**src/rtl/pipeline_hazard_ctrl_if.sv**
```systemverilog
`default_nettype none
// ============================================================================
//  Module      : pipeline_hazard_ctrl_if
//  Description : Bundle of hazard-detection inputs and stage-control outputs
//                exchanged between the pipeline datapath and the hazard
//                controller.
//                slave  modport: used by the hazard controller
//                master modport: used by the datapath (or a testbench)
//  Revision    : 1.0  initial release
// ============================================================================
interface pipeline_hazard_ctrl_if #(
    parameter int CNT_W = 16
);
    // ID stage operand usage
    logic [4:0]       id_rs1_i;
    logic [4:0]       id_rs2_i;
    logic             id_uses_rs1_i;
    logic             id_uses_rs2_i;
    // EX stage
    logic [4:0]       ex_rs1_i;
    logic [4:0]       ex_rs2_i;
    logic [4:0]       ex_rd_i;
    logic             ex_memread_i;
    logic             ex_busy_i;
    // MEM / WB write-back targets
    logic [4:0]       mem_rd_i;
    logic             mem_regwrite_i;
    logic [4:0]       wb_rd_i;
    logic             wb_regwrite_i;
    // redirect and counter clear
    logic             pc_select_i;
    logic             cnt_clr_i;
    // stage controls
    logic             pc_stall_o;
    logic             if_id_stall_o;
    logic             if_id_flush_o;
    logic             id_ex_bubble_o;
    logic             ex_hold_o;
    logic             mem_bubble_o;
    logic [1:0]       fwd_a_o;
    logic [1:0]       fwd_b_o;
    logic [1:0]       state_o;
    logic [CNT_W-1:0] stall_cnt_o;
    logic [CNT_W-1:0] flush_cnt_o;

    modport slave (
        input  id_rs1_i, id_rs2_i, id_uses_rs1_i, id_uses_rs2_i,
        input  ex_rs1_i, ex_rs2_i, ex_rd_i, ex_memread_i, ex_busy_i,
        input  mem_rd_i, mem_regwrite_i, wb_rd_i, wb_regwrite_i,
        input  pc_select_i, cnt_clr_i,
        output pc_stall_o, if_id_stall_o, if_id_flush_o, id_ex_bubble_o,
        output ex_hold_o, mem_bubble_o, fwd_a_o, fwd_b_o, state_o,
        output stall_cnt_o, flush_cnt_o
    );

    modport master (
        output id_rs1_i, id_rs2_i, id_uses_rs1_i, id_uses_rs2_i,
        output ex_rs1_i, ex_rs2_i, ex_rd_i, ex_memread_i, ex_busy_i,
        output mem_rd_i, mem_regwrite_i, wb_rd_i, wb_regwrite_i,
        output pc_select_i, cnt_clr_i,
        input  pc_stall_o, if_id_stall_o, if_id_flush_o, id_ex_bubble_o,
        input  ex_hold_o, mem_bubble_o, fwd_a_o, fwd_b_o, state_o,
        input  stall_cnt_o, flush_cnt_o
    );
endinterface
`default_nettype wire

```
**src/rtl/pipeline_hazard_ctrl.sv**
```systemverilog
`default_nettype none
// ============================================================================
//  Module      : pipeline_hazard_ctrl
//  Description : Execute-stage hazard controller for a 5-stage pipeline.
//                Detects load-use hazards, holds the pipe while a multi-cycle
//                EX op is busy, flushes IF/ID and ID/EX after an EX redirect,
//                selects ALU operand forwarding and keeps saturating
//                stall / flush performance counters.
//  Ports       : clk_i    - clock, rising edge
//                reset_i  - asynchronous active-high reset
//                hz       - hazard bundle (slave modport): ID/EX/MEM/WB
//                           register info in; stage controls, forwarding
//                           selects, FSM state and counters out
//  Revision    : 1.0  initial release
// ============================================================================
module pipeline_hazard_ctrl #(
    parameter int FLUSH_CYCLES = 2,   // legal range 1..7
    parameter int CNT_W        = 16
) (
    input  wire logic             clk_i,
    input  wire logic             reset_i,
    pipeline_hazard_ctrl_if.slave hz
);

    typedef enum logic [1:0] {
        ST_RUN   = 2'b00,
        ST_HOLD  = 2'b01,
        ST_FLUSH = 2'b10
    } state_t;

    // Cycles left in FLUSH after the redirect cycle itself (which is spent in RUN).
    localparam logic [2:0] FLUSH_INIT = 3'(FLUSH_CYCLES - 1);

    state_t           state;
    state_t           state_nxt;
    logic [2:0]       fcnt;
    logic [2:0]       fcnt_nxt;
    logic [CNT_W-1:0] stall_cnt;
    logic [CNT_W-1:0] flush_cnt;

    logic             load_use;
    logic             pc_stall;
    logic             if_id_stall;
    logic             if_id_flush;
    logic             id_ex_bubble;
    logic             ex_hold;
    logic             mem_bubble;
    logic             redirect_taken;

    assign load_use = hz.ex_memread_i && (hz.ex_rd_i != 5'd0) &&
                      ((hz.id_uses_rs1_i && (hz.id_rs1_i == hz.ex_rd_i)) ||
                       (hz.id_uses_rs2_i && (hz.id_rs2_i == hz.ex_rd_i)));

    // ------------------------------------------------------------------
    // FSM state register
    // ------------------------------------------------------------------
    always_ff @(posedge clk_i or posedge reset_i) begin
        if (reset_i) begin
            state <= ST_RUN;
            fcnt  <= 3'd0;
        end else begin
            state <= state_nxt;
            fcnt  <= fcnt_nxt;
        end
    end

    // ------------------------------------------------------------------
    // Next state and stage controls (priority: redirect > busy > load-use)
    // ------------------------------------------------------------------
    always_comb begin
        state_nxt      = state;
        fcnt_nxt       = fcnt;
        pc_stall       = 1'b0;
        if_id_stall    = 1'b0;
        if_id_flush    = 1'b0;
        id_ex_bubble   = 1'b0;
        ex_hold        = 1'b0;
        mem_bubble     = 1'b0;
        redirect_taken = 1'b0;

        case (state)
            ST_RUN: begin
                if (hz.pc_select_i) begin
                    if_id_flush    = 1'b1;
                    id_ex_bubble   = 1'b1;
                    redirect_taken = 1'b1;
                    // A single-cycle flush completes in this cycle.
                    if (FLUSH_INIT != 3'd0) begin
                        state_nxt = ST_FLUSH;
                        fcnt_nxt  = FLUSH_INIT;
                    end
                end else if (hz.ex_busy_i) begin
                    pc_stall    = 1'b1;
                    if_id_stall = 1'b1;
                    ex_hold     = 1'b1;
                    mem_bubble  = 1'b1;
                    state_nxt   = ST_HOLD;
                end else if (load_use) begin
                    pc_stall     = 1'b1;
                    if_id_stall  = 1'b1;
                    id_ex_bubble = 1'b1;
                end
            end

            // EX is frozen, so a redirect request cannot originate from it.
            ST_HOLD: begin
                if (hz.ex_busy_i) begin
                    pc_stall    = 1'b1;
                    if_id_stall = 1'b1;
                    ex_hold     = 1'b1;
                    mem_bubble  = 1'b1;
                end else begin
                    state_nxt = ST_RUN;
                end
            end

            // Everything younger than the redirecting instruction is being
            // squashed, so its hazards are irrelevant.
            ST_FLUSH: begin
                if_id_flush  = 1'b1;
                id_ex_bubble = 1'b1;
                fcnt_nxt     = (fcnt == 3'd0) ? 3'd0 : fcnt - 3'd1;
                if (fcnt <= 3'd1) begin
                    state_nxt = ST_RUN;
                end
            end

            default: begin
                state_nxt = ST_RUN;
                fcnt_nxt  = 3'd0;
            end
        endcase
    end

    // ------------------------------------------------------------------
    // Saturating performance counters; clear beats increment
    // ------------------------------------------------------------------
    always_ff @(posedge clk_i or posedge reset_i) begin
        if (reset_i) begin
            stall_cnt <= '0;
            flush_cnt <= '0;
        end else begin
            if (hz.cnt_clr_i) begin
                stall_cnt <= '0;
            end else if (pc_stall && (stall_cnt != {CNT_W{1'b1}})) begin
                stall_cnt <= stall_cnt + 1'b1;
            end

            if (hz.cnt_clr_i) begin
                flush_cnt <= '0;
            end else if (redirect_taken && (flush_cnt != {CNT_W{1'b1}})) begin
                flush_cnt <= flush_cnt + 1'b1;
            end
        end
    end

    // ------------------------------------------------------------------
    // Operand forwarding: MEM is younger than WB so it wins; x0 never forwards
    // ------------------------------------------------------------------
    always_comb begin
        hz.fwd_a_o = 2'b00;
        if (hz.mem_regwrite_i && (hz.mem_rd_i != 5'd0) && (hz.mem_rd_i == hz.ex_rs1_i)) begin
            hz.fwd_a_o = 2'b10;
        end else if (hz.wb_regwrite_i && (hz.wb_rd_i != 5'd0) && (hz.wb_rd_i == hz.ex_rs1_i)) begin
            hz.fwd_a_o = 2'b01;
        end
    end

    always_comb begin
        hz.fwd_b_o = 2'b00;
        if (hz.mem_regwrite_i && (hz.mem_rd_i != 5'd0) && (hz.mem_rd_i == hz.ex_rs2_i)) begin
            hz.fwd_b_o = 2'b10;
        end else if (hz.wb_regwrite_i && (hz.wb_rd_i != 5'd0) && (hz.wb_rd_i == hz.ex_rs2_i)) begin
            hz.fwd_b_o = 2'b01;
        end
    end

    assign hz.pc_stall_o     = pc_stall;
    assign hz.if_id_stall_o  = if_id_stall;
    assign hz.if_id_flush_o  = if_id_flush;
    assign hz.id_ex_bubble_o = id_ex_bubble;
    assign hz.ex_hold_o      = ex_hold;
    assign hz.mem_bubble_o   = mem_bubble;
    assign hz.state_o        = state;
    assign hz.stall_cnt_o    = stall_cnt;
    assign hz.flush_cnt_o    = flush_cnt;

endmodule
`default_nettype wire
```
**src/flat_wrapper.sv**
```systemverilog
// flat-port wrapper written by rule: the top's interface ports become plain ports
module pipeline_hazard_ctrl_flat 
#(
    parameter int FLUSH_CYCLES = 2,                      
    parameter int CNT_W        = 16
)
  (clk_i, reset_i, hz_id_rs1_i, hz_id_rs2_i, hz_id_uses_rs1_i, hz_id_uses_rs2_i, hz_ex_rs1_i, hz_ex_rs2_i, hz_ex_rd_i, hz_ex_memread_i, hz_ex_busy_i, hz_mem_rd_i, hz_mem_regwrite_i, hz_wb_rd_i, hz_wb_regwrite_i, hz_pc_select_i, hz_cnt_clr_i, hz_pc_stall_o, hz_if_id_stall_o, hz_if_id_flush_o, hz_id_ex_bubble_o, hz_ex_hold_o, hz_mem_bubble_o, hz_fwd_a_o, hz_fwd_b_o, hz_state_o, hz_stall_cnt_o, hz_flush_cnt_o);
  pipeline_hazard_ctrl_if #(.CNT_W(CNT_W)) hz_i ();
  input  wire logic clk_i;
  input  wire logic reset_i;
  input wire logic [$bits(hz_i.id_rs1_i)-1:0] hz_id_rs1_i;
  input wire logic [$bits(hz_i.id_rs2_i)-1:0] hz_id_rs2_i;
  input wire logic [$bits(hz_i.id_uses_rs1_i)-1:0] hz_id_uses_rs1_i;
  input wire logic [$bits(hz_i.id_uses_rs2_i)-1:0] hz_id_uses_rs2_i;
  input wire logic [$bits(hz_i.ex_rs1_i)-1:0] hz_ex_rs1_i;
  input wire logic [$bits(hz_i.ex_rs2_i)-1:0] hz_ex_rs2_i;
  input wire logic [$bits(hz_i.ex_rd_i)-1:0] hz_ex_rd_i;
  input wire logic [$bits(hz_i.ex_memread_i)-1:0] hz_ex_memread_i;
  input wire logic [$bits(hz_i.ex_busy_i)-1:0] hz_ex_busy_i;
  input wire logic [$bits(hz_i.mem_rd_i)-1:0] hz_mem_rd_i;
  input wire logic [$bits(hz_i.mem_regwrite_i)-1:0] hz_mem_regwrite_i;
  input wire logic [$bits(hz_i.wb_rd_i)-1:0] hz_wb_rd_i;
  input wire logic [$bits(hz_i.wb_regwrite_i)-1:0] hz_wb_regwrite_i;
  input wire logic [$bits(hz_i.pc_select_i)-1:0] hz_pc_select_i;
  input wire logic [$bits(hz_i.cnt_clr_i)-1:0] hz_cnt_clr_i;
  output wire logic [$bits(hz_i.pc_stall_o)-1:0] hz_pc_stall_o;
  output wire logic [$bits(hz_i.if_id_stall_o)-1:0] hz_if_id_stall_o;
  output wire logic [$bits(hz_i.if_id_flush_o)-1:0] hz_if_id_flush_o;
  output wire logic [$bits(hz_i.id_ex_bubble_o)-1:0] hz_id_ex_bubble_o;
  output wire logic [$bits(hz_i.ex_hold_o)-1:0] hz_ex_hold_o;
  output wire logic [$bits(hz_i.mem_bubble_o)-1:0] hz_mem_bubble_o;
  output wire logic [$bits(hz_i.fwd_a_o)-1:0] hz_fwd_a_o;
  output wire logic [$bits(hz_i.fwd_b_o)-1:0] hz_fwd_b_o;
  output wire logic [$bits(hz_i.state_o)-1:0] hz_state_o;
  output wire logic [$bits(hz_i.stall_cnt_o)-1:0] hz_stall_cnt_o;
  output wire logic [$bits(hz_i.flush_cnt_o)-1:0] hz_flush_cnt_o;
  assign hz_i.id_rs1_i = hz_id_rs1_i;
  assign hz_i.id_rs2_i = hz_id_rs2_i;
  assign hz_i.id_uses_rs1_i = hz_id_uses_rs1_i;
  assign hz_i.id_uses_rs2_i = hz_id_uses_rs2_i;
  assign hz_i.ex_rs1_i = hz_ex_rs1_i;
  assign hz_i.ex_rs2_i = hz_ex_rs2_i;
  assign hz_i.ex_rd_i = hz_ex_rd_i;
  assign hz_i.ex_memread_i = hz_ex_memread_i;
  assign hz_i.ex_busy_i = hz_ex_busy_i;
  assign hz_i.mem_rd_i = hz_mem_rd_i;
  assign hz_i.mem_regwrite_i = hz_mem_regwrite_i;
  assign hz_i.wb_rd_i = hz_wb_rd_i;
  assign hz_i.wb_regwrite_i = hz_wb_regwrite_i;
  assign hz_i.pc_select_i = hz_pc_select_i;
  assign hz_i.cnt_clr_i = hz_cnt_clr_i;
  assign hz_pc_stall_o = hz_i.pc_stall_o;
  assign hz_if_id_stall_o = hz_i.if_id_stall_o;
  assign hz_if_id_flush_o = hz_i.if_id_flush_o;
  assign hz_id_ex_bubble_o = hz_i.id_ex_bubble_o;
  assign hz_ex_hold_o = hz_i.ex_hold_o;
  assign hz_mem_bubble_o = hz_i.mem_bubble_o;
  assign hz_fwd_a_o = hz_i.fwd_a_o;
  assign hz_fwd_b_o = hz_i.fwd_b_o;
  assign hz_state_o = hz_i.state_o;
  assign hz_stall_cnt_o = hz_i.stall_cnt_o;
  assign hz_flush_cnt_o = hz_i.flush_cnt_o;
  pipeline_hazard_ctrl #(.FLUSH_CYCLES(FLUSH_CYCLES), .CNT_W(CNT_W)) u_core (.clk_i(clk_i), .reset_i(reset_i), .hz(hz_i));
endmodule
```
**config.mk**
```make
export PLATFORM = ihp-sg13g2
export DESIGN_NAME = pipeline_hazard_ctrl_flat
export DESIGN_NICKNAME = d
export VERILOG_FILES = /design/src/rtl/pipeline_hazard_ctrl_if.sv /design/src/rtl/pipeline_hazard_ctrl.sv /design/src/flat_wrapper.sv
export SDC_FILE = /design/constraint.sdc
export NUM_CORES = 1
export LEC_CHECK = 0
export BUFFER_PORTS_ARGS = -buffer_cell sg13g2_buf_2
export CORE_UTILIZATION = 35
export CTS_CLUSTER_SIZE = 5
export DETAILED_ROUTE_END_ITERATION = 10
export SYNTH_ARGS = -nofsm -noshare
export SYNTH_HDL_FRONTEND = slang
export SYNTH_SLANG_ARGS = --single-unit
export TNS_END_PERCENT = 100
```
**constraint.sdc**
```tcl
create_clock -name clk_i -period 1.5 [get_ports clk_i]
set_clock_uncertainty 0.05 [all_clocks]
set_input_delay 0.15 -clock clk_i [delete_from_list [all_inputs] [get_ports clk_i]]
set_output_delay 0.15 -clock clk_i [all_outputs]
set_load 0.02 [all_outputs]
```
* Word-level counts from Yosys, hierarchy flattened
Cells that the tools add are included.
** Word-level totals
- Bits in registers :: 37
- Input port bits :: 45
- Logic and storage cells :: 74
** Operators by class
- Add/subtract/negate cells :: 3
- Order comparisons :: 1
- Equality and inequality tests :: 14
- Mux-type cells :: 29
- Bitwise gates (word level) :: 1
- Reductions and logical operators :: 22
** Operator list (count)
- 16-bit 2-to-1 mux :: 4
- 16-bit by 1-bit adder with 16-bit output, second input constant :: 2
- 16-bit != test, second input constant :: 2
- 5-bit == test :: 6
- 5-bit nonzero test :: 3
- 1-bit logical AND :: 12
- 2-bit 2-to-1 mux :: 6
- 1-bit 2-to-1 mux :: 11
- 3-bit case mux with 3 select lines :: 1
- 1-bit case mux with 2 select lines :: 4
- 3-bit 2-to-1 mux :: 2
- 2-bit case mux with 3 select lines :: 1
- 2-bit != test, second input constant :: 2
- 2-bit nonzero test :: 2
- 3-bit by 1-bit less-or-equal comparator with 1-bit output, second input constant :: 1
- 3-bit logical NOT :: 1
- 3-bit != test, second input constant :: 1
- 3-bit AND reduction :: 1
- 3-bit by 1-bit subtractor with 3-bit output, second input constant :: 1
- 2-bit by 1-bit == test with 1-bit output, second input constant :: 1
- 2-bit == test, second input constant :: 1
- 2-bit logical NOT :: 1
- 2-bit by 1-bit != test with 1-bit output, second input constant :: 1
- 2-bit AND reduction :: 1
- 2 further kinds :: 2

* Logic depth before layout (Yosys ltp)
Gate-level depths: netlist (run 1).
- Depth after elaboration :: 11
- Depth in mapped cells :: 8
- Mapped depth without buffers :: 6

* Least setup slack after synthesis (run 1)
Ideal clock, no wire load.
- Kind :: register to register
- From :: reg u_core.flush_cnt[0], in the netlist u_core.hz.flush_cnt_o[0]
- To :: reg u_core.flush_cnt[13], in the netlist u_core.hz.flush_cnt_o[13]
- Data arrival time :: 1.263 ns
- Setup slack :: 0.065 ns
- Cell stages (with the launch flop) :: 7
- Path buffers :: 0
- Cell sequence :: dfrbpq_1 -> and4_2 -> and4_1 -> nand4_1 -> nor3_2 -> mux2_1 -> nor2b_1
** On the way
- Longest elaborated chain between the ends :: 3
- Elaborated cells on any way between the ends :: 6
- Classes of those cells :: add/sub: 1; eq/ne: 1; mux: 2; reduce/logical: 2
** Ends and longest elaborated chain
- start, declared :: RTL line pipeline_hazard_ctrl.sv:39 : logic [CNT_W-1:0] flush_cnt;
- start signal, assigned :: RTL line pipeline_hazard_ctrl.sv:152 : flush_cnt <= flush_cnt + 1'b1;
- 16-bit by 1-bit adder with 16-bit output or 16-bit != test (tied branches) :: RTL line pipeline_hazard_ctrl.sv:152, pipeline_hazard_ctrl.sv:151
- 16-bit 2-to-1 mux or 1-bit logical AND (tied branches) :: RTL line pipeline_hazard_ctrl.sv:151 : end else if (redirect_taken && (flush_cnt != {CNT_W{1'b1}})) begin
- 16-bit 2-to-1 mux or 2-bit nonzero test (tied branches)
Several ways; a longest one is shown, not always the timed one. The select of a mux whose other input is x is not followed.
A chain may end at the register's enable or synchronous reset.

* Final worst setup path (run 1)
- From :: reg u_core.flush_cnt[2], in the netlist u_core.hz.flush_cnt_o[2]
- To :: reg u_core.flush_cnt[13], in the netlist u_core.hz.flush_cnt_o[13]
The elaborated chain is that of the path after synthesis.

==> impl_results.rst, run 1 <==
.. list-table::
   :header-rows: 1

   * - Metric
     - Value
   * - Outcome
     - complete, no violations
   * - Core area
     - 11600 um^2
   * - CP Class
     - reg -> reg
   * - Seq/Total Area, Yosys
     - 0.429
   * - Arrival time reported for the critical path endpoint
     - 1.47 ns
   * - Total Power Consumption
     - 2370 uW
   * - Number of warning messages in the yosys log
     - 1
   * - Starting utilization of the core area
     - 0.365
   * - Net count of the finished layout
     - 444
   * - Max-slew headroom
     - 0.864
   * - Overall routed net length
     - 9270 um
   * - Pins over their fanout limit
     - 0
   * - Y dimension of the die
     - 145 um
   * - PD cells
     - 441 nW/um^2
   * - H-tree levels
     - 3
   * - Antenna cells
     - 0
   * - Unrepaired setup endpoints after global routing
     - yes
   * - Pin count of the biggest net entering global routing
     - 9
   * - First DRT Iteration DRCs
     - 123
   * - Post-route fraction of the period consumed by the critical path
     - 0.933
   * - Row count
     - 28
   * - Vias in the first global route
     - 2309
   * - Leftover overflow at the end of global routing
     - 0
   * - Number of buffers added by the clock tree synthesis step
     - 9
   * - Count of hold-fix buffers inserted at cts
     - 0
   * - Area enclosed by the die boundary
     - 21000 um^2
   * - Beginning of the worst register-to-register path
     - u_core.hz.flush_cnt_o[2]
   * - Critical-path maximum fanout
     - 5
   * - Total count of max-transition violations in the final report
     - 0
   * - Most common cell after layout, fill and taps aside
     - buf_2
   * - Final Critical Period
     - 1.40 ns
   * - Source of the worst hold timing path
     - hz_cnt_clr_i
   * - Share of cells above drive strength 1
     - 0.273
   * - Total clock sinks
     - 37
   * - GRT Metal2 Usage
     - 0.154
   * - Max Freq
     - 715 MHz
   * - GR Metal4 Demand/Resource
     - 0
   * - Global-route wire length before repair
     - 14500 um
   * - Number of max-capacitance violations reported
     - 0
   * - I/O pin total
     - 89
   * - Buf/Inv on CP
     - 1
   * - GRT Max-Usage Layer
     - Metal2
   * - Average wire per standard cell
     - 23.2 um
   * - Setup-violating endpoint count in the final report
     - 0
   * - Share of Yosys cell area claimed by the top area cell type
     - 0.429
   * - Area of all placed cells without fillers
     - 5370 um^2
   * - Number of instances in the synthesized netlist
     - 276
   * - Netlist area before placement
     - 4220 um^2
   * - Top cell type by total area after synthesis
     - dfrbpq_1
   * - DP Cell Count
     - 383
   * - DP HPWL
     - 7590 um
   * - Leakage power
     - 0.409 uW
   * - Clock tree from TritonCTS
     - built
   * - Cell at the root of the clock tree
     - buf_4
   * - Min-Delay Path Class
     - in -> reg
   * - Clock latency on the worst-skew pair
     - 0.23 ns
   * - Area contributors post-synth
     - dfrbpq_1 (43%), xor2_1 (10%), nor2_1 (5.3%)
   * - Unique masters post-synth
     - 29
   * - Post-synthesis net count
     - 321
   * - Worst r2r dst
     - u_core.hz.flush_cnt_o[13]
   * - 1st-pass router iterations
     - 4
   * - Filler-free cell count of the finished design
     - 400
   * - Vias after detailed routing
     - 2215
   * - Final RePlAce weighted congestion
     - 0.589
   * - Commonest cells after routing, fill and taps aside
     - buf_2 (91), dfrbpq_1 (36), nor2_1 (30), xor2_1 (30), buf_1 (29)
   * - Mean number of vias per cell
     - 5.54
   * - Slew at the pin with the worst max-slew slack
     - 0.341 ns
   * - Post-synthesis sequential element count
     - 37
   * - Tap cell instance count
     - 0
   * - Dominant delay contributor by cell family on the critical path
     - simple AND/OR/NAND/NOR gates
   * - Post-synthesis to final-layout area growth
     - 27.3%
   * - CP max stage delay
     - 0.23 ns
   * - Peak VDD IR
     - 4.07 mV
   * - Deepest clock path buffer count
     - 2
   * - Initial antenna violation count
     - 0
   * - Chip width
     - 145 um
   * - Hold Vio Cnt, Final
     - 0
   * - Cell-by-cell listing of the critical path
     - and4_2 -> and4_1 -> nand4_1 -> buf_1 -> nor3_2 -> mux2_1 -> nor2b_1
   * - WP data required
     - 1.57 ns
   * - Area post-placement
     - 5180 um^2
   * - Count of nets left with antenna violations after detail routing
     - 0
   * - Mean instance size in the synthesized netlist
     - 15.3 um^2
   * - Drc violations
     - 0
   * - Depth of the worst register-to-register path
     - 7
   * - Flop-to-flop setup slack
     - 0.10 ns
   * - Critical Path Slowest Stage Cell
     - dfrbpq_1
   * - Type of origin of the critical path
     - flop
   * - Worst min-delay path endpoint
     - u_core.hz.stall_cnt_o[4]
   * - Overall Global Routing Usage
     - 0.0606
   * - Sort of element at the end of the critical path
     - flop
   * - Clock transition time at the flip-flop clock pins of the worst setup and hold paths
     - 0.05 ns
   * - Cell count of the worst hold path
     - 2
   * - Count of port buffers added during placement
     - 88
   * - Metal3 Track Usage GR
     - 0.0951
## kinds of logic after synthesis
logic type / Yosys count / share of synthesized area
DFF: 37 / 0.429
and+or+nand+nor: 121 / 0.265
AOI/OAI and AO/OA: 39 / 0.0924
xor gates and xnor gates: 40 / 0.138
muxes: 7 / 0.0301
buffers and inverters: 32 / 0.0460
## synth_stat cells (all sizes together)
cell type and count:
a21o 8, a21oi 18, a221oi 1, a22oi 1, and2 7, and3 1
and4 3, buf 9, dfrbpq 37, inv 23, mux2 7, nand2 12
nand2b 3, nand3 21, nand3b 1, nand4 12, nor2 32, nor2b 8
nor3 7, nor4 9, o21ai 11, or3 1, or4 4, xnor2 10
xor2 30
## power breakdown
part	total (uW)	internal [uW]	switching, uW
Sequential	1430	1400	26.9
Combinational	475	202	273
Clock	464	226	238
## how the worst max path moves through the flow
| stage | cells past startpoint | start | to |
|---|---|---|---|
| 4_1_cts | 8 | u_core.hz.state_o[0] | hz_if_id_stall_o |
| 6_report | 7 | u_core.hz.flush_cnt_o[2] | u_core.hz.flush_cnt_o[13] |
| 3_5_place_dp | 9 | hz_ex_rd_i[0] | u_core.hz.stall_cnt_o[2] |
| 5_1_grt | 7 | u_core.hz.state_o[1] | hz_if_id_stall_o |
| 2_1_floorplan | 6 | u_core.hz.flush_cnt_o[0] | u_core.hz.flush_cnt_o[13] |
| 3_3_place_gp | 10 | hz_ex_rd_i[0] | u_core.hz.stall_cnt_o[10] |
## cell type report
cell class              instances  area, um^2
inverters                      23         125
clock buffers                   9         131
repair buffers                121        1060
multi-input cells             207        2230
fillers                       730        6210
clock inverters                 3        16.3
flip-flops and latches         37        1810
## worst reg2reg max path: cells and delay by family (launching register included)
| family | cells | stage delay [ns] |
|---|---|---|
| simple gates | 5 | 0.73 |
| flops | 1 | 0.23 |
| mux | 1 | 0.17 |
| buf+inv | 1 | 0.11 |
## timing repair
item / CTS / global route
resized for setup: 2 / 2
setup buffers: 0 / 5
endpoints found under the setup margin: 1 / 3
pin swaps: 0 / 2
## per-layer routing
layer / routed length (um) / vias up
Metal3: 4080 / 25
Metal1: - / 1224
Metal5: 0 / -
Metal2: 5110 / 966
Metal4: 79 / 0
## through the flow
stage / TNS (ns) / setup WS, ns / hold WS [ns] / util
3_5_place_dp: 0 / 0.0350 / 0.235 / 0.447
5_1_grt: -0.0165 / -0.0165 / 0.0116 / 0.464
6_report: 0 / 0.101 / 0.0188 / 0.464
4_1_cts: 0 / 0.0104 / 0.0128 / 0.460
3_3_place_gp: 0 / 0.0686 / 0.233 / 0.447
2_1_floorplan: 0 / 0.0651 / 0.204 / -
## sequential cells by signal, indices dropped and copies added (netlist names)
register	count
u_core.fcnt	3
u_core.hz.stall_cnt_o	16
u_core.hz.flush_cnt_o	16
u_core.hz.state_o	2
Note: power is estimated with default switching activity, not from simulation.
==> run 2: changes to the inputs <==
--- a/config.mk
+++ b/config.mk
@@ -6,7 +6,7 @@
 export NUM_CORES = 1
 export LEC_CHECK = 0
 export BUFFER_PORTS_ARGS = -buffer_cell sg13g2_buf_2
-export CORE_UTILIZATION = 35
+export CORE_UTILIZATION = 30
 export CTS_CLUSTER_SIZE = 5
 export DETAILED_ROUTE_END_ITERATION = 10
 export SYNTH_ARGS = -nofsm -noshare
==> impl_results.rst, run 2 (synthesized netlist as in run 1, its figures left out) <==
.. list-table::
   :header-rows: 1

   * - Metric
     - Value
   * - Critical Path Slowest Stage Cell
     - dfrbpq_1
   * - Depth of the worst register-to-register path
     - 7 (unchanged)
   * - CP Class
     - reg -> reg
   * - Total Power Consumption
     - 2370 uW (+0.10%)
   * - Register cell area after layout
     - 1810 um^2 (about the same)
   * - Total count of max-transition violations in the final report
     - 0 (unchanged)
   * - Worst r2r dst
     - u_core.hz.flush_cnt_o[13]
   * - Vias after detailed routing
     - 2279 (+2.9%)
   * - Tap cell instance count
     - 0 (unchanged)
   * - Mean number of vias per cell
     - 5.71 (+3.1%)
   * - PD cells
     - 441 nW/um^2 (+0.10%)
   * - Area of all placed cells without fillers
     - 5370 um^2 (unchanged)
   * - Drc violations
     - 0 (unchanged)
   * - Hold Vio Cnt, Final
     - 0 (unchanged)
   * - Slew at the pin with the worst max-slew slack
     - 0.353 ns (+0.0121 ns)
   * - Leakage power
     - 0.549 uW (+34%)
   * - Post-route fraction of the period consumed by the critical path
     - 0.950 (+0.0173)
   * - Peak VDD IR
     - 17.2 mV (+320%)
   * - Count of port buffers added during placement
     - 88 (unchanged)
   * - Starting utilization of the core area
     - 0.305 (-0.0594)
   * - I/O pin total
     - 89 (unchanged)
   * - Start point of the critical path
     - u_core.hz.flush_cnt_o[1]
   * - Hold_ws
     - 0.0356 ns (+0.0168 ns)
   * - Flop-to-flop setup slack
     - 0.08 ns (-0.03 ns)
   * - Net count of the finished layout
     - 443 (-0.23%)
   * - Type of origin of the critical path
     - flop
   * - Total clock sinks
     - 37 (unchanged)
   * - Placement Setup Slack
     - 0.0133 ns (-0.0216 ns)
   * - Overall Global Routing Usage
     - 0.0545 (-0.00611)
   * - Clock transition time at the flip-flop clock pins of the worst setup and hold paths
     - 0.04 ns (about the same)
   * - Post-synthesis to final-layout area growth
     - 27.3% (unchanged)
   * - Cell-by-cell listing of the critical path
     - and4_2 -> and4_1 -> nand4_1 -> buf_1 -> nor3_2 -> mux2_1 -> nor2b_1
   * - Arrival time reported for the critical path endpoint
     - 1.49 ns (+0.02 ns)
   * - Number of buffers added by the clock tree synthesis step
     - 9 (unchanged)
   * - Final Critical Period
     - 1.42 ns (+0.0260 ns)
   * - CP max stage delay
     - 0.23 ns (about the same)
   * - Pin count of the biggest net entering global routing
     - 9 (unchanged)
   * - Antenna cells
     - 0 (unchanged)
   * - Final RePlAce weighted congestion
     - 0.581 (-1.3%)
   * - Deepest clock path buffer count
     - 2 (unchanged)
   * - Share of cells above drive strength 1
     - 0.276 (+0.00319)
   * - Sort of element at the end of the critical path
     - flop
   * - Leftover overflow at the end of global routing
     - 0 (unchanged)
   * - Number of max-capacitance violations reported
     - 0 (unchanged)
   * - Min-Delay Path Class
     - in -> reg
   * - Area enclosed by the die boundary
     - 23600 um^2 (+13%)
   * - Clock latency on the worst-skew pair
     - 0.23 ns (about the same)
   * - First DRT Iteration DRCs
     - 91 (-26%)
   * - 1st-pass router iterations
     - 4 (unchanged)
   * - Chip width
     - 154 um (+6.1%)
   * - Y dimension of the die
     - 154 um (+6.1%)
   * - Critical-path maximum fanout
     - 5 (unchanged)
   * - Filler Cells Inserted
     - 901 (+23%)
   * - Vias in the first global route
     - 2384 (+3.2%)
   * - Commonest cells after routing, fill and taps aside
     - buf_2 (92), dfrbpq_1 (37), nor2_1 (30), xor2_1 (30)
   * - Outcome
     - complete, no violations
   * - Max-slew headroom
     - 0.859 (-0.00484)
   * - Cell at the root of the clock tree
     - buf_4
   * - Most common cell after layout, fill and taps aside
     - buf_2
   * - H-tree levels
     - 3 (unchanged)
   * - Endpoint of the most critical setup path
     - u_core.hz.flush_cnt_o[13]
   * - Pins over their fanout limit
     - 0 (unchanged)
   * - Count of nets left with antenna violations after detail routing
     - 0 (unchanged)
   * - Clock tree from TritonCTS
     - built
   * - Row count
     - 31 (+11%)
   * - Overall routed net length
     - 9500 um (+2.5%)
   * - Multi-input combinational cell area
     - 2230 um^2 (unchanged)
   * - Area post-placement
     - 5170 um^2 (-0.11%)
   * - Initial antenna violation count
     - 0 (unchanged)
   * - DP HPWL
     - 7650 um (+0.75%)
   * - Average wire per standard cell
     - 23.8 um (+2.8%)
   * - WP data required
     - 1.56 ns (about the same)
   * - Setup-violating endpoint count in the final report
     - 0 (unchanged)
   * - Global-route wire length before repair
     - 14800 um (+2.0%)
   * - PnR worst setup slack
     - 0.0750 ns (-0.0260 ns)
   * - Max Freq
     - 702 MHz (-1.8%)
   * - Core area
     - 13800 um^2 (+19%)
   * - Beginning of the worst register-to-register path
     - u_core.hz.flush_cnt_o[1]
[run 2: cell types whose count changed in the layout (fill, tap and decap cells not counted), sizes merged]
cell and change:
buf -1
[run 2: area by class of cell]
type | instances | area share
multi-input cells | 207 | 0.415
flip-flops and latches | 37 | 0.337
repair buffers | 120 | 0.198
clock buffers | 9 | 0.0243
inverters | 23 | 0.0233
clock inverters | 3 | 0.00304
[run 2: metal layers]
metal   part of all wire  vias up  routed length (um)  GRT usage
Metal4            0.0072        0                  68          0
Metal3              0.49       21                4660     0.0952
Metal2              0.50     1038                4780      0.126
Metal1                 -     1220                   -          -
Metal5                 0        -                   0          0
[run 2: what timing repair did]
action | 4_1_cts | 5_1_grt
hold buffers | 0 | 0
pin swaps | 0 | 3
resized for setup | 2 | 3
setup buffers | 0 | 5
setup endpoints to repair | 2 | 6
[run 2: report_power, final]
group          internal (uW)  switching [uW]
Clock                    226             233
Sequential              1400            30.5
Combinational            202             278
Total                   1830             541
[run 2: through the flow]
stage | utilization | setup TNS [ns] | instances
after floorplan | - | 0 | 276
final | 0.388 | 0 | 399
after CTS | 0.385 | 0 | 394
after global routing | 0.388 | -0.00157 | 399
after detailed placement | 0.374 | 0 | 382
after global placement | 0.374 | 0 | 382
[run 2: worst min path at each step]
stage                              start                   end  slack (ns)  cells after the start
after CTS                   hz_ex_busy_i  u_core.hz.state_o[0]        0.05                      3
after floorplan             hz_ex_busy_i  u_core.hz.state_o[0]        0.20                      2
after global placement    u_core.fcnt[2]        u_core.fcnt[2]        0.23                      2
after global routing        hz_ex_busy_i  u_core.hz.state_o[0]        0.02                      3
final                       hz_ex_busy_i  u_core.hz.state_o[0]        0.04                      3
after detailed placement  u_core.fcnt[2]        u_core.fcnt[2]        0.24                      2
[run 2: worst max-delay path, delay by kind of cell (launching register included)]
family                 cells  cell delay (ns)
AND/OR/NAND/NOR            5             0.74
flip-flops                 1             0.23
buffers and inverters      1             0.11
multiplexers               1             0.17
==> run 3: changes to the inputs <==
==> constraint.sdc (replaced) <==
create_clock -name clk_i -period 1.5 [get_ports clk_i]
set_clock_uncertainty 0.05 [all_clocks]
set_input_delay 0.15 -clock clk_i [delete_from_list [all_inputs] [get_ports clk_i]]
set_output_delay 0.15 -clock clk_i [all_outputs]
set_load 0.005 [all_outputs]
==> impl_results.rst, run 3 (synthesized netlist as in run 1, its figures left out) <==
.. list-table::
   :header-rows: 1

   * - Metric
     - Value
   * - Outcome
     - complete, no violations
   * - Deepest clock path buffer count
     - 2 (unchanged)
   * - Source of the worst hold timing path
     - hz_ex_busy_i
   * - PD cells
     - 432 nW/um^2 (-2.2%)
   * - Max Freq
     - 701 MHz (-0.13%)
   * - Hold_ws
     - 0.0361 ns (+0.000522 ns)
   * - Slew at the pin with the worst max-slew slack
     - 0.351 ns (-0.00190 ns)
   * - Chip width
     - 154 um (unchanged)
   * - Filler-free cell count of the finished design
     - 395 (-1.0%)
   * - Total clock sinks
     - 37 (unchanged)
   * - Peak VDD IR
     - 16.9 mV (-1.4%)
   * - Count of hold-fix buffers inserted at cts
     - 0 (unchanged)
   * - Pin count of the biggest net entering global routing
     - 9 (unchanged)
   * - Clock transition time at the flip-flop clock pins of the worst setup and hold paths
     - 0.04 ns (about the same)
   * - Leakage power
     - 0.552 uW (+0.42%)
   * - Share of cells above drive strength 1
     - 0.278 (+0.00279)
   * - Cell count of the worst hold path
     - 3 (unchanged)
   * - DP HPWL
     - 7650 um (unchanged)
   * - Number of buffers added by the clock tree synthesis step
     - 9 (unchanged)
   * - Setup-violating endpoint count in the final report
     - 0 (unchanged)
   * - Total count of max-transition violations in the final report
     - 0 (unchanged)
   * - Final Critical Period
     - 1.43 ns (+0.00181 ns)
   * - Leftover overflow at the end of global routing
     - 0 (unchanged)
   * - CP Class
     - reg -> reg
   * - Arrival time reported for the critical path endpoint
     - 1.49 ns (about the same)
   * - Post-route fraction of the period consumed by the critical path
     - 0.951 (+0.00120)
   * - 1st-pass router iterations
     - 4 (unchanged)
   * - Area of all placed cells without fillers
     - 5350 um^2 (-0.54%)
   * - Sort of element at the end of the critical path
     - flop
   * - WP data required
     - 1.56 ns (about the same)
   * - Depth of the worst register-to-register path
     - 7 (unchanged)
   * - Cell at the root of the clock tree
     - buf_4
   * - Hold Vio Cnt, Final
     - 0 (unchanged)
   * - Most common cell after layout, fill and taps aside
     - buf_2
   * - H-tree levels
     - 3 (unchanged)
   * - Global-route wire length before repair
     - 14800 um (unchanged)
   * - First DRT Iteration DRCs
     - 105 (+15%)
   * - Clock latency on the worst-skew pair
     - 0.23 ns (about the same)
   * - Number of max-capacitance violations reported
     - 0 (unchanged)
   * - Tap cell instance count
     - 0 (unchanged)
   * - Row count
     - 31 (unchanged)
   * - Core area
     - 13800 um^2 (unchanged)
   * - Clock tree from TritonCTS
     - built
   * - Net count of the finished layout
     - 439 (-0.90%)
   * - Area enclosed by the die boundary
     - 23600 um^2 (unchanged)
   * - Antenna cells
     - 0 (unchanged)
   * - Count of nets left with antenna violations after detail routing
     - 0 (unchanged)
   * - Area post-placement
     - 5170 um^2 (unchanged)
   * - Commonest cells after routing, fill and taps aside
     - buf_2 (92), dfrbpq_1 (37), nor2_1 (30), xor2_1 (30), inv_1 (26)
   * - Initial antenna violation count
     - 0 (unchanged)
   * - Post-synthesis to final-layout area growth
     - 26.6%
   * - Mean number of vias per cell
     - 5.76 (+0.88%)
   * - Beginning of the worst register-to-register path
     - u_core.hz.flush_cnt_o[1]
   * - Drc violations
     - 0 (unchanged)
   * - Overall Global Routing Usage
     - 0.0545 (unchanged)
   * - Count of port buffers added during placement
     - 88 (unchanged)
   * - Worst r2r dst
     - u_core.hz.flush_cnt_o[13]
   * - Vias in the first global route
     - 2384 (unchanged)
   * - Overall routed net length
     - 9490 um (-0.12%)
   * - Min-Delay Path Class
     - in -> reg
   * - Type of origin of the critical path
     - flop
   * - Starting utilization of the core area
     - 0.305 (unchanged)
   * - Vias after detailed routing
     - 2276 (-0.13%)
   * - Pins over their fanout limit
     - 0 (unchanged)
   * - Final RePlAce weighted congestion
     - 0.581 (unchanged)
   * - Flop-to-flop setup slack
     - 0.07 ns (about the same)
   * - Max-slew headroom
     - 0.860 (about the same)
   * - Worst min-delay path endpoint
     - u_core.hz.state_o[0]
   * - Critical-path maximum fanout
     - 5 (unchanged)
   * - Y dimension of the die
     - 154 um (unchanged)
   * - Average wire per standard cell
     - 24.0 um (+0.90%)
   * - Total Power Consumption
     - 2310 uW (-2.7%)
   * - I/O pin total
     - 89 (unchanged)
   * - DP Cell Count
     - 382 (unchanged)
## run 3: cell types whose count changed in the layout (fill, tap and decap cells not counted), sizes merged
cell,before,now
buf,129,125
## run 3: report_power, final
part	switching, uW	internal [uW]
Sequential	30.2	1400
Clock	232	226
Combinational	228	189
Total	489	1820
## run 3: what timing repair did
action / CTS / global route
setup buffers: 0 / 1
setup endpoints to repair: 2 / 6
pin swaps: 0 / 1
gates resized for setup: 2 / 3
## run 3: cell type report
class	instances	area [um^2]
clock buffer	9	131
clock inverter	3	16.3
fill	900	8490
inverter	23	125
multi-input combinational	207	2230
sequential	37	1810
timing repair buffer	116	1030
## run 3: critical path, cell delays in order, from the launching register on
cell      delay (ns)
dfrbpq_1        0.23
and4_2          0.22
and4_1          0.21
nand4_1         0.17
buf_1           0.11
nor3_2          0.07
mux2_1          0.17
nor2b_1         0.07
## run 3: per-stage QoR
| stage | TNS [ns] | setup slack (ns) | utilization |
|---|---|---|---|
| after global placement | 0 | 0.0848 | 0.374 |
| after detailed placement | 0 | 0.0133 | 0.374 |
| after floorplan | 0 | 0.130 | - |
| after CTS | 0 | 0.0271 | 0.385 |
| final | 0 | 0.0732 | 0.386 |
| after global routing | -0.00507 | -0.00266 | 0.386 |
## run 3: metal layers
metal	routed length [um]	vias up	track usage
Metal1	-	1214	-
Metal2	4770	1028	0.126
Metal3	4610	32	0.0952
Metal4	102	2	0
Metal5	6	-	0
## run 3: worst max-delay path by stage
stage / from / slack [ns] / to / cells past startpoint
6_report: u_core.hz.flush_cnt_o[1] / 0.07 / u_core.hz.flush_cnt_o[13] / 7
3_5_place_dp: hz_ex_rd_i[0] / 0.01 / u_core.hz.stall_cnt_o[13] / 10
3_3_place_gp: hz_ex_rd_i[0] / 0.08 / u_core.hz.stall_cnt_o[14] / 9
4_1_cts: u_core.hz.state_o[0] / 0.03 / hz_pc_stall_o / 7
5_1_grt: u_core.hz.state_o[0] / -0.003 / hz_pc_stall_o / 6
2_1_floorplan: u_core.hz.flush_cnt_o[0] / 0.13 / u_core.hz.flush_cnt_o[13] / 6
